`src/rtl/robo_coletor_ctrl.sv`:
```
// Wall-following collector robot controller.
// One registered action per cycle (forward / turn / remove / standby), chosen from
// the head/left/under/barrier sensors. Rotation toward the wall and multi-unit
// debris removal run as uninterruptible sequences. A move budget, an optional dock
// stop and a turn-streak stuck detector park the robot in sticky standby states.
module robo_coletor_ctrl #(
  parameter int MAX_LIXO      = 3,
  parameter int SIZE_W        = 2,
  parameter int MOVE_W        = 8,
  parameter int MOVE_BUDGET   = 200,
  parameter int STUCK_LIMIT   = 8,
  parameter int TURNS_TO_WALL = 3,
  parameter int STOP_ON_UNDER = 0
) (
  input  logic              clock,
  input  logic              reset,
  input  logic              head,
  input  logic              left,
  input  logic              under,
  input  logic              barrier,
  input  logic [SIZE_W-1:0] lixo_size,
  output logic              forward,
  output logic              turn,
  output logic              remove,
  output logic              standby,
  output logic [MOVE_W-1:0] move_count,
  output logic              stuck,
  output logic              done
);

  localparam logic [2:0] ST_SEARCH = 3'd0;
  localparam logic [2:0] ST_FOLLOW = 3'd1;
  localparam logic [2:0] ST_ROT    = 3'd2;
  localparam logic [2:0] ST_FWD1   = 3'd3;
  localparam logic [2:0] ST_REM    = 3'd4;
  localparam logic [2:0] ST_HALT   = 3'd5;
  localparam logic [2:0] ST_STUCK  = 3'd6;

  localparam int STREAK_W = $clog2(STUCK_LIMIT + 1);
  localparam int ROT_W    = $clog2(TURNS_TO_WALL + 1);

  localparam logic [MOVE_W-1:0]   BUDGET_V = MOVE_W'(MOVE_BUDGET);
  localparam logic [STREAK_W-1:0] LIMIT_V  = STREAK_W'(STUCK_LIMIT);
  localparam logic [ROT_W-1:0]    ROT_V    = ROT_W'(TURNS_TO_WALL);
  localparam logic [SIZE_W-1:0]   MAX_V    = SIZE_W'(MAX_LIXO);
  localparam logic [SIZE_W-1:0]   ONE_SZ   = SIZE_W'(1);
  localparam logic [ROT_W-1:0]    ONE_ROT  = ROT_W'(1);

  logic [2:0]          state_q, state_d;
  logic                forward_q, forward_d;
  logic                turn_q, turn_d;
  logic                remove_q, remove_d;
  logic                standby_q, standby_d;
  logic [MOVE_W-1:0]   move_count_q, move_count_d;
  logic                stuck_q, stuck_d;
  logic                done_q, done_d;
  logic [STREAK_W-1:0] streak_q, streak_d;
  logic [ROT_W-1:0]    rot_cnt_q, rot_cnt_d;
  logic [SIZE_W-1:0]   rem_left_q, rem_left_d;
  logic                ret_follow_q, ret_follow_d;  // REM returns to FOLLOW when set

  logic [SIZE_W-1:0]   size_s;
  logic [ROT_W-1:0]    rot_next_s;
  logic                halt_now_s;
  logic                act_s;

  assign forward    = forward_q;
  assign turn       = turn_q;
  assign remove     = remove_q;
  assign standby    = standby_q;
  assign move_count = move_count_q;
  assign stuck      = stuck_q;
  assign done       = done_q;

  // Normalise the debris size: zero counts as one unit, oversize clamps to the maximum.
  always_comb begin
    size_s = lixo_size;
    if (lixo_size == {SIZE_W{1'b0}}) begin
      size_s = ONE_SZ;
    end else if (lixo_size > MAX_V) begin
      size_s = MAX_V;
    end else begin
      size_s = lixo_size;
    end
  end

  // Next-state and next-action decision; halts are only evaluated outside ROT/REM.
  always_comb begin
    state_d      = state_q;
    forward_d    = 1'b0;
    turn_d       = 1'b0;
    remove_d     = 1'b0;
    standby_d    = 1'b0;
    stuck_d      = stuck_q;
    done_d       = done_q;
    rot_cnt_d    = rot_cnt_q;
    rem_left_d   = rem_left_q;
    ret_follow_d = ret_follow_q;
    rot_next_s   = rot_cnt_q + ONE_ROT;
    halt_now_s   = (move_count_q == BUDGET_V) || ((STOP_ON_UNDER != 0) && under);
    case (state_q)
      ST_SEARCH, ST_FOLLOW, ST_FWD1: begin
        if (halt_now_s) begin
          state_d   = ST_HALT;
          standby_d = 1'b1;
          done_d    = 1'b1;
        end else if (streak_q == LIMIT_V) begin
          state_d   = ST_STUCK;
          standby_d = 1'b1;
          stuck_d   = 1'b1;
        end else if (barrier) begin
          // Entry cycle already issues the first remove.
          remove_d     = 1'b1;
          rem_left_d   = size_s - ONE_SZ;
          ret_follow_d = (state_q != ST_SEARCH);
          if (size_s == ONE_SZ) begin
            state_d = (state_q != ST_SEARCH) ? ST_FOLLOW : ST_SEARCH;
          end else begin
            state_d = ST_REM;
          end
        end else if ((state_q == ST_SEARCH) && !left) begin
          state_d   = ST_SEARCH;
          turn_d    = head;
          forward_d = !head;
        end else if ((state_q == ST_FOLLOW) && !left) begin
          // Wall lost: start rotating back toward it.
          turn_d    = 1'b1;
          rot_cnt_d = ONE_ROT;
          state_d   = (ONE_ROT >= ROT_V) ? ST_FWD1 : ST_ROT;
        end else begin
          // FOLLOW rules; also covers SEARCH finding the wall and the FWD1 step.
          state_d   = ST_FOLLOW;
          turn_d    = head;
          forward_d = !head;
        end
      end
      ST_ROT: begin
        turn_d    = 1'b1;
        rot_cnt_d = rot_next_s;
        if (rot_next_s >= ROT_V) begin
          state_d = ST_FWD1;
        end else begin
          state_d = ST_ROT;
        end
      end
      ST_REM: begin
        remove_d   = 1'b1;
        rem_left_d = rem_left_q - ONE_SZ;
        if (rem_left_q <= ONE_SZ) begin
          state_d = ret_follow_q ? ST_FOLLOW : ST_SEARCH;
        end else begin
          state_d = ST_REM;
        end
      end
      ST_HALT: begin
        standby_d = 1'b1;
        done_d    = 1'b1;
      end
      ST_STUCK: begin
        standby_d = 1'b1;
        stuck_d   = 1'b1;
      end
      default: begin
        state_d   = ST_SEARCH;
        standby_d = 1'b1;
      end
    endcase
  end

  // Saturating move counter and turn-streak counter driven by the chosen action.
  always_comb begin
    act_s        = forward_d | turn_d | remove_d;
    move_count_d = move_count_q;
    streak_d     = streak_q;
    if (act_s && (move_count_q != BUDGET_V)) begin
      move_count_d = move_count_q + MOVE_W'(1);
    end else begin
      move_count_d = move_count_q;
    end
    if (forward_d || remove_d) begin
      streak_d = {STREAK_W{1'b0}};
    end else if (turn_d && (streak_q != LIMIT_V)) begin
      streak_d = streak_q + STREAK_W'(1);
    end else begin
      streak_d = streak_q;
    end
  end

  // State and registered outputs; reset aborts any sequence in progress.
  always_ff @(posedge clock or posedge reset) begin
    if (reset) begin
      state_q      <= ST_SEARCH;
      forward_q    <= 1'b0;
      turn_q       <= 1'b0;
      remove_q     <= 1'b0;
      standby_q    <= 1'b1;
      move_count_q <= {MOVE_W{1'b0}};
      stuck_q      <= 1'b0;
      done_q       <= 1'b0;
      streak_q     <= {STREAK_W{1'b0}};
      rot_cnt_q    <= {ROT_W{1'b0}};
      rem_left_q   <= {SIZE_W{1'b0}};
      ret_follow_q <= 1'b0;
    end else begin
      state_q      <= state_d;
      forward_q    <= forward_d;
      turn_q       <= turn_d;
      remove_q     <= remove_d;
      standby_q    <= standby_d;
      move_count_q <= move_count_d;
      stuck_q      <= stuck_d;
      done_q       <= done_d;
      streak_q     <= streak_d;
      rot_cnt_q    <= rot_cnt_d;
      rem_left_q   <= rem_left_d;
      ret_follow_q <= ret_follow_d;
    end
  end

endmodule

```
`config.mk`:
```
export PLATFORM = asap7
export DESIGN_NAME = robo_coletor_ctrl
export DESIGN_NICKNAME = d
export VERILOG_FILES = /design/src/rtl/robo_coletor_ctrl.sv
export SDC_FILE = /design/constraint.sdc
export NUM_CORES = 1
export LEC_CHECK = 0
export BUFFER_PORTS_ARGS = -buffer_cell BUFx2_ASAP7_75t_R
export CAP_MARGIN = 20
export CORE_MARGIN = 2.5
export CORE_UTILIZATION = 50
export CORNER = TC
export CTS_BUF_LIST = BUFx8_ASAP7_75t_R
export DETAILED_ROUTE_END_ITERATION = 16
export PLACE_DENSITY = 0.81
export RECOVER_POWER = 50
export REMOVE_ABC_BUFFERS = 1
export SKIP_LAST_GASP = 1
export SLEW_MARGIN = 40
export SYNTH_ARGS = -nofsm -noshare
export SYNTH_HDL_FRONTEND = slang
export SYNTH_SLANG_ARGS = --single-unit
```
`constraint.sdc`:
```
# times in ps, capacitances in fF
create_clock -name clock -period 350 [get_ports clock]
set_clock_uncertainty 15 [all_clocks]
set_input_delay 17.5 -clock clock [delete_from_list [all_inputs] [get_ports clock]]
set_output_delay 17.5 -clock clock [all_outputs]
set_load 1 [all_outputs]
```
==> results of run 1 <==
report_power, final:
part | internal (mW) | total, mW | switching (mW) | leakage [nW]
sequential | 0.138 | 0.168 | 0.0306 | 4.43
combinational | 0.143 | 0.267 | 0.124 | 12.7
clock | 0.0294 | 0.0550 | 0.0256 | 0.716
total | 0.310 | 0.490 | 0.180 | 17.8
routing by layer:
layer / part of all wire, % / vias to the layer above / GRT usage (%)
M1: - / 612 / -
M6: 0 / 0 / 0
M7: 0 / - / 0
M2: 32 / 850 / 6.88
M5: 5.8 / 0 / 1.88
M4: 11 / 19 / 1.81
M3: 51 / 95 / 7.73
metrics by stage:
| stage | util, % | instances | cell area, sq um | setup slack [ps] |
|---|---|---|---|---|
| 2_1_floorplan | - | 178 | 22.1 | 22.7 |
| 3_5_place_dp | 64.1 | 254 | 25.8 | 28.5 |
| 3_3_place_gp | 64.1 | 254 | 25.8 | 36.3 |
| 4_1_cts | 66.3 | 262 | 26.7 | 32.6 |
| 6_report | 66.3 | 262 | 26.7 | 31.5 |
| 5_1_grt | 66.3 | 262 | 26.7 | 22.6 |
worst paths after layout:
kind	end	cells past startpoint	from	slack (ps)
worst max-delay path	move_count[7]	6	state_q[2]	32
worst min-delay path	forward	4	barrier	6
worst max register to register	move_count[7]	6	state_q[2]	32
worst min register to register	move_count[7]	2	move_count[7]	55
max in group asynchronous	rem_left_q[0]	5	reset	217
min in group asynchronous	streak_q[2]	4	reset	15
critical path: stages (launching register included):
cell,delay [ps]
DFFASRHQNx1,87
INVx2,17
AND2x4,24
AO221x1,34
OR5x1,61
OR4x1,47
XNOR2x1,13
cell type report:
cell class                 count  area [sq um]  area share, %
clock buffer                   3         0.525           1.97
inverter                      33          1.50           5.63
multi-input combinational     93          9.62           36.1
sequential                    26          9.86           37.0
tap                           46          1.34           5.03
tie                           26          1.14           4.26
timing repair buffer          35          2.68           10.1
cell usage in the layout, fill, tap and decap left out:
cell type    count
NAND2x2          1
AO32x1           2
AO21x1          16
INVx1           29
OR3x1            8
OR2x2            8
DFFASRHQNx1     26
AO22x1           1
OA21x2           4
NOR2x1           8
AND2x4           1
AOI21x1          1
OA33x2           1
AO221x1          2
XNOR2x1          2
OR5x1            2
OAI21x1          2
BUFx2           26
OR4x1            3
NAND2x1          5
INVx2            4
TIEHIx1         26
AND2x2           6
AND3x1           4
BUFx3            9
XNOR2x2          4
OA211x2          5
AO211x2          1
BUFx8            3
AND4x1           6
flip-flops by register name (all words and copies together) (netlist names):
register	cells
turn	1
state_q	3
move_count	8
remove	1
forward	1
standby	1
streak_q	4
stuck	1
rot_cnt_q	2
rem_left_q	2
ret_follow_q	1
done	1
logic make-up after synthesis:
kind of cell,after synthesis,synth area share (%)
xor+xnor,6,4.65
buf+inv,35,8.35
other cells,1,0.205
compound gates,35,17.7
simple gates,52,22.8
flops,26,46.3
what timing repair did:
action / 4_1_cts / 5_1_grt
hold endpoints to repair: 13 / 0
hold buffers: 5 / 0
endpoints found under the setup margin: 0 / 0
==> impl_metrics.env, run 1 <==
export IMPL_rsz0062_at_grt="no"
export IMPL_synth_top_flop_cell="DFFASRHQNx1"
export IMPL_grt_usage_pct=3.75
export IMPL_finalSetupTns_ps=0
export IMPL_coreArea_sq_um=40.2
export IMPL_synthTopCellsByArea="DFFASRHQNx1 46%, AO21x1 6.6%, INVx1 5.7%, NOR2x1 3.3%, OR2x2 3.3%"
export IMPL_grt_overflow_total=0
export IMPL_vias_per_cell=6.02
export IMPL_die_area_sq_um=133
export IMPL_avgRoutedWirePerCell_um=1.58
export IMPL_finalCritPeriodShare_pct=91.0
export IMPL_hpwl_um=337
export IMPL_core_rowCount=23
export IMPL_drtIter0Drc=33
export IMPL_synth_most_common_cell="INVx1"
export IMPL_max_freq_mhz=3140
export IMPL_p_per_area_nw_per_um2=18400
export IMPL_ir_worst_vdd_mv=5.74
export IMPL_crit_type="reg2reg"
export IMPL_cts_made_buffers=3
export IMPL_drv_cap=0
export IMPL_cts_resized_gates=0
export IMPL_grt_start_max_net_pins=15
export IMPL_holdCritPathClass="in2reg"
export IMPL_relSlewSlack_pct=63.7
export IMPL_vias=1576
export IMPL_hold_ws_ps=5.93
export IMPL_clock_path_buffers=2
export IMPL_syn_to_final_growth_pct=25.2
export IMPL_cp_start_kind="flip-flop"
export IMPL_cts_setup_buffers=0
export IMPL_first_pass_iters=5
export IMPL_gp_routability_congestion=0.521
export IMPL_m4_length_um=47
export IMPL_crit_path_end_kind="flip-flop"
export IMPL_cp_required_ps=363
export IMPL_wl_m3_um=210
export IMPL_synth_warnings=1
export IMPL_ys_ff_latch=26
export IMPL_grt_pass1_wl_um=649
export IMPL_syn_area_per_cell_sq_um=0.137
export IMPL_start_util_pct=52.9
export IMPL_status="completed"
export IMPL_power_total_mw=0.490
export IMPL_synth_cells=155
export IMPL_hold_violations=0
export IMPL_portBuffers=20
export IMPL_min_period_ps=318
export IMPL_cts_tree="built"
export IMPL_fillers=230
export IMPL_antennaDiodeCount=0
export IMPL_drv_slew=0
export IMPL_drive_gt1_share_pct=33.8
export IMPL_cts_clk_slew_worst_paths_ps=17
export IMPL_drtAntennaViolNets=0
export IMPL_nets=226
export IMPL_syn_area_sq_um=21.3
export IMPL_worst_pin_slew_ps=116
export IMPL_wl_um=414
export IMPL_insertion_delay_ps=46
export IMPL_chipWidth_um=11.5
export IMPL_cts_root_buffer="BUFx8"
export IMPL_leakagePower_nw=17.8
export IMPL_grt_pass1_vias=1483
export IMPL_synth_top_area_share_pct=46.3
export IMPL_async_flop_share_pct=100
export IMPL_setup_viol=0
export IMPL_cts_sinks=26
export IMPL_synth_common_cells="28 x INVx1, 26 x DFFASRHQNx1, 16 x AO21x1"
export IMPL_yosysTopAreaCell="DFFASRHQNx1"
export IMPL_worst_path_max_fanout=8
export IMPL_chipHeight_um=11.5
export IMPL_route_detailed_drc=0
export IMPL_synth_cell_type_count=29
export IMPL_crit_arrival_ps=332
export IMPL_pin_count=22
export IMPL_wl_m2_um=131
export IMPL_h_tree_depth=1
export IMPL_synth_yosys_seq_area_share_pct=46.3
(Power assumes the default switching activity.)
==> inputs of run 2 (changes only) <==
--- a/config.mk
+++ b/config.mk
@@ -5,6 +5,7 @@
 export SDC_FILE = /design/constraint.sdc
 export NUM_CORES = 1
 export LEC_CHECK = 0
+export ABC_AREA = 1
 export BUFFER_PORTS_ARGS = -buffer_cell BUFx2_ASAP7_75t_R
 export CAP_MARGIN = 20
 export CORE_MARGIN = 2.5
@@ -14,7 +15,6 @@
 export DETAILED_ROUTE_END_ITERATION = 16
 export PLACE_DENSITY = 0.81
 export RECOVER_POWER = 50
-export REMOVE_ABC_BUFFERS = 1
 export SKIP_LAST_GASP = 1
 export SLEW_MARGIN = 40
 export SYNTH_ARGS = -nofsm -noshare
==> impl_metrics.env, run 2 <==
export IMPL_antennaDiodeCount=0
export IMPL_hold_violations=0
export IMPL_ff_latch_area_sq_um=9.86
export IMPL_syn_area_per_cell_sq_um=0.136
export IMPL_pwr_share_clk_pct=12.0
export IMPL_crit_arrival_ps=317
export IMPL_leakagePower_nw=19.9
export IMPL_cts_root_buffer="BUFx8"
export IMPL_startpoint="state_q[2]"
export IMPL_switching_power_mw=0.246
export IMPL_die_area_sq_um=146
export IMPL_synth_top_flop_cell="DFFASRHQNx1"
export IMPL_r2r_end="rem_left_q[1]"
export IMPL_hpwl_um=340
export IMPL_status="completed"
export IMPL_core_rowCount=25
export IMPL_hp_start="barrier"
export IMPL_hold_ws_ps=0.488
export IMPL_layout_cells_non_filler=287
export IMPL_synth_common_cells="32 x INVx1, 26 x DFFASRHQNx1, 20 x NOR2x1, 17 x NAND2x1, 14 x AOI21x1"
export IMPL_synth_top_area_share_pct=39.5
export IMPL_top_layer="M5"
export IMPL_wl_um=408
export IMPL_cp_start_kind="flip-flop"
export IMPL_synth_cell_type_count=31
export IMPL_grt_pass1_vias=1505
export IMPL_drv_cap=0
export IMPL_synth_warnings=1
export IMPL_route_detailed_drc=0
export IMPL_pre_cts_ws_ps=52.3
export IMPL_final_cell_mix="32 x INVx1, 26 x DFFASRHQNx1, 26 x TIEHIx1"
export IMPL_drv_slew=0
export IMPL_min_path_cells=3
export IMPL_pin_count=22
export IMPL_drive_gt1_share_pct=27.0
export IMPL_syn_area_sq_um=25.0
export IMPL_fillers=277
export IMPL_multiInputGateArea_sq_um=12.8
export IMPL_synth_most_common_cell="INVx1"
export IMPL_worst_path_max_fanout=7
export IMPL_insertion_delay_ps=46
export IMPL_cp_required_ps=366
export IMPL_cts_setup_buffers=0
export IMPL_chipHeight_um=12.1
export IMPL_cts_sinks=26
export IMPL_cts_tree="built"
export IMPL_grt_usage_pct=3.42
export IMPL_drtAntennaViolNets=0
export IMPL_largest_register_ffs=8
export IMPL_vias=1572
export IMPL_dp_cells=279
export IMPL_internal_power_mw=0.303
export IMPL_drtIter0Drc=63
export IMPL_setup_viol=0
export IMPL_rsz0062_at_grt="no"
export IMPL_grt_pass1_wl_um=672
export IMPL_r2r_start="state_q[2]"
export IMPL_holdBufCountCts=4
export IMPL_layout_cells_most_common="INVx1"
export IMPL_holdCritPathClass="in2reg"
export IMPL_coreArea_sq_um=47.4
export IMPL_portBuffers=20
export IMPL_min_period_ps=301
export IMPL_start_util_pct=52.7
export IMPL_cts_made_buffers=3
export IMPL_yosysTopAreaCell="DFFASRHQNx1"
export IMPL_syn_to_final_growth_pct=19.7
export IMPL_wl_m2_um=167
export IMPL_crit_path_end_kind="flip-flop"
export IMPL_cts_clk_slew_worst_paths_ps=17
export IMPL_synthTopCellsByArea="DFFASRHQNx1 39%, NOR2x1 7.0%, AOI21x1 6.5%, NAND2x1 6.0%, INVx1 5.6%"
export IMPL_h_tree_depth=1
export IMPL_ir_worst_vdd_mv=3.77
export IMPL_vias_per_cell=5.48
export IMPL_finalSetupTns_ps=0
export IMPL_reg2reg_depth=5
export IMPL_p_comb_share_pct=53.2
export IMPL_seq_power_share_pct=34.9
export IMPL_worst_pin_slew_ps=98.0
export IMPL_p_per_area_nw_per_um2=18400
export IMPL_first_pass_iters=3
export IMPL_async_flop_share_pct=100
export IMPL_gp_routability_congestion=0.517
export IMPL_nets=246
export IMPL_synth_cells=184
export IMPL_cts_resized_gates=0
export IMPL_swShare_pct=44.8
export IMPL_grt_overflow_total=0
export IMPL_rrSetupSlack_ps=49
export IMPL_m4_length_um=30
export IMPL_stdcell_area_sq_um=29.9
export IMPL_crit_type="reg2reg"
export IMPL_finalCritPeriodShare_pct=86.0
export IMPL_chipWidth_um=12.1
export IMPL_fin_ws_ps=49.2
export IMPL_hold_path_endpoint="turn"
export IMPL_synth_yosys_seq_area_share_pct=39.5
export IMPL_wl_m3_um=205
export IMPL_ys_ff_latch=26
export IMPL_placed_cell_area_sq_um=28.9
export IMPL_clock_path_buffers=2
export IMPL_max_freq_mhz=3320
export IMPL_grt_start_max_net_pins=17
export IMPL_avgRoutedWirePerCell_um=1.42
export IMPL_relSlewSlack_pct=69.4
-- run 2: cell types whose count changed in the layout (fill, tap and decap cells not counted), moves of 8 or more --
| cell | change |
|---|---|
| AOI21x1 | +13 |
| NAND2x1 | +12 |
| NOR2x1 | +12 |
| AO21x1 | -11 |
| OAI21x1 | +9 |
| BUFx3 | -8 |
| OR2x2 | -8 |
-- run 2: kinds of logic (layout without fill, tap and decap cells) --
family | count (synthesis) | count (layout) | synth area share [%]
flops | 26 | 26 | 39.5
simple gates | 71 | 71 | 30.4
compound gates | 37 | 37 | 17.2
buf+inv | 43 | 71 | 8.99
other cells | 1 | 26 | 0.175
xor+xnor | 6 | 6 | 3.85
-- run 2: power groups by stage --
stage | clock, mW | sequential [mW] | combinational [mW]
6_report | 0.0657 | 0.191 | 0.292
5_1_grt | 0.0695 | 0.195 | 0.309
4_1_cts | 0.0664 | 0.192 | 0.295
3_5_place_dp | 0 | 0.193 | 0.294
3_3_place_gp | 0 | 0.193 | 0.291
2_1_floorplan | 0 | 0.185 | 0.255
-- run 2: worst max-delay path, stage by stage (launching register included) --
cell	delay [ps]
DFFASRHQNx1	93
NAND2x2	48
NOR2x2	29
AOI21x1	49
AND2x2	35
AO21x2	16
-- run 2: layout make-up --
cell class	count	area share, %
tap	50	4.88
sequential	26	33.0
tie	26	3.80
inverter	41	6.73
clock buffer	4	2.34
timing repair buffer	26	6.39
multi-input combinational	114	42.9
-- run 2: metal layers --
layer,GRT usage [%],vias up
M7,0,-
M6,0,0
M5,0.662,0
M4,1.24,10
M3,6.88,56
M2,7.72,854
M1,-,652
-- run 2: worst max path at each step --
stage / end / slack, ps / depth (start not counted)
CTS: rem_left_q[1] / 50 / 5
global placement: rem_left_q[1] / 53 / 5
finish: rem_left_q[1] / 49 / 5
global route: rem_left_q[1] / 41 / 5
floorplan: rem_left_q[0] / 70 / 6
detailed placement: streak_q[0] / 52 / 6
-- run 2: stage by stage --
| stage | power [mW] | util (%) |
|---|---|---|
| 2_1_floorplan | 0.440 | - |
| 3_3_place_gp | 0.483 | 61.0 |
| 3_5_place_dp | 0.487 | 61.0 |
| 4_1_cts | 0.553 | 63.1 |
| 5_1_grt | 0.573 | 63.1 |
| 6_report | 0.549 | 63.1 |
==> inputs of run 3 (changes only) <==
--- a/config.mk
+++ b/config.mk
@@ -13,7 +13,7 @@
 export CORNER = TC
 export CTS_BUF_LIST = BUFx8_ASAP7_75t_R
 export DETAILED_ROUTE_END_ITERATION = 16
-export PLACE_DENSITY = 0.81
+export PLACE_DENSITY = 0.72
 export RECOVER_POWER = 50
 export SKIP_LAST_GASP = 1
 export SLEW_MARGIN = 40
==> impl_metrics.env, run 3 (synthesis results as in run 2) <==
export IMPL_crit_type="reg2reg"
export IMPL_drv_cap=0
export IMPL_finalSetupTns_ps=0
export IMPL_chipHeight_um=12.1
export IMPL_grt_pass1_wl_um=676
export IMPL_rsz0062_at_grt="no"
export IMPL_clock_path_buffers=2
export IMPL_holdBufCountCts=4
export IMPL_dp_cells=279
export IMPL_drtIter0Drc=34
export IMPL_min_period_ps=301
export IMPL_max_freq_mhz=3320
export IMPL_setup_viol=0
export IMPL_avgRoutedWirePerCell_um=1.37
export IMPL_grt_usage_pct=3.42
export IMPL_p_per_area_nw_per_um2=18100
export IMPL_vias=1609
export IMPL_die_area_sq_um=146
export IMPL_crit_path_end_kind="flip-flop"
export IMPL_first_pass_iters=2
export IMPL_nets=246
export IMPL_wl_m2_um=160
export IMPL_m4_length_um=34
export IMPL_insertion_delay_ps=47
export IMPL_hpwl_um=326
export IMPL_ir_worst_vdd_mv=3.85
export IMPL_layout_cells_non_filler=287
export IMPL_chipWidth_um=12.1
export IMPL_h_tree_depth=1
export IMPL_layout_cells_most_common="INVx1"
export IMPL_antennaDiodeCount=0
export IMPL_hold_ws_ps=-0.263
export IMPL_crit_arrival_ps=318
export IMPL_drive_gt1_share_pct=27.0
export IMPL_grt_start_max_net_pins=18
export IMPL_start_util_pct=52.7
export IMPL_wl_m3_um=187
export IMPL_status="finished with violations"
export IMPL_hold_violations=1
export IMPL_pin_count=22
export IMPL_holdCritPathClass="in2reg"
export IMPL_fillers=303
export IMPL_cts_made_buffers=3
export IMPL_cts_sinks=26
export IMPL_drv_slew=0
export IMPL_grt_overflow_total=0
export IMPL_vias_per_cell=5.61
export IMPL_worst_pin_slew_ps=92.8
export IMPL_wl_um=393
export IMPL_leakagePower_nw=19.7
export IMPL_portBuffers=20
export IMPL_violations="hold timing"
export IMPL_syn_to_final_growth_pct=19.3
export IMPL_cts_root_buffer="BUFx8"
export IMPL_relSlewSlack_pct=71.0
export IMPL_route_detailed_drc=0
export IMPL_finalCritPeriodShare_pct=86.0
export IMPL_grt_pass1_vias=1526
export IMPL_drtAntennaViolNets=0
export IMPL_coreArea_sq_um=47.4
export IMPL_cts_clk_slew_worst_paths_ps=19
export IMPL_largest_register_ffs=8
export IMPL_stdcell_area_sq_um=29.8
export IMPL_placed_cell_area_sq_um=28.9
export IMPL_gp_routability_congestion=0.536
export IMPL_final_cell_mix="32 x INVx1, 26 x DFFASRHQNx1, 26 x TIEHIx1"
export IMPL_power_total_mw=0.539
export IMPL_cp_start_kind="flip-flop"
export IMPL_worst_path_max_fanout=7
export IMPL_cts_resized_gates=0
export IMPL_cts_setup_buffers=0
export IMPL_cts_tree="built"
export IMPL_cp_required_ps=367
export IMPL_core_rowCount=25
-- run 3: cell type report --
type	count	area [sq um]	area share, %
Timing Repair Buffer	26	1.91	6.41
Sequential cell	26	9.86	33.1
Tap cell	50	1.46	4.89
Inverter	41	2.01	6.75
Multi-Input combinational cell	114	12.8	43.1
Tie cell	26	1.14	3.82
Clock inverter	1	0.0729	0.245
Clock buffer	3	0.525	1.76
-- run 3: stage by stage --
step,setup slack [ps],utilization (%)
2_1_floorplan,70.2,-
3_3_place_gp,52.0,61.0
3_5_place_dp,51.5,61.0
4_1_cts,49.5,62.9
5_1_grt,39.3,62.9
6_report,48.9,62.9
-- run 3: per-layer routing --
| metal | global-route usage (%) | vias to the layer above | part of all wire, % |
|---|---|---|---|
| M1 | - | 652 | - |
| M2 | 7.77 | 886 | 41 |
| M3 | 6.49 | 58 | 48 |
| M4 | 1.49 | 13 | 8.7 |
| M5 | 0.883 | 0 | 2.5 |
| M6 | 0 | 0 | 0 |
| M7 | 0 | - | 0 |
-- run 3: power breakdown --
part	total, mW	switching, mW	internal, mW
combinational	0.290	0.167	0.123
clock	0.0585	0.0280	0.0305
sequential	0.191	0.0501	0.141
total	0.539	0.245	0.294
-- run 3: path summary, 6_finish.rpt --
kind | from | end | slack [ps] | cells past startpoint
worst min-delay path | left | state_q[0] | -0.3 | 5
max in group asynchronous | reset | rot_cnt_q[0] | 226 | 5
min in group asynchronous | reset | forward | 4 | 4
worst min register to register | rot_cnt_q[0] | rot_cnt_q[0] | 43 | 1
worst max register to register | state_q[2] | rem_left_q[1] | 49 | 5
worst max-delay path | state_q[2] | rem_left_q[1] | 49 | 5
-- run 3: worst max-delay path, cell delays in order (launching register included) --
cell and delay (ps):
DFFASRHQNx1 93, NAND2x2 47, NOR2x2 29, AOI21x1 49, AND2x2 35, AO21x2 16
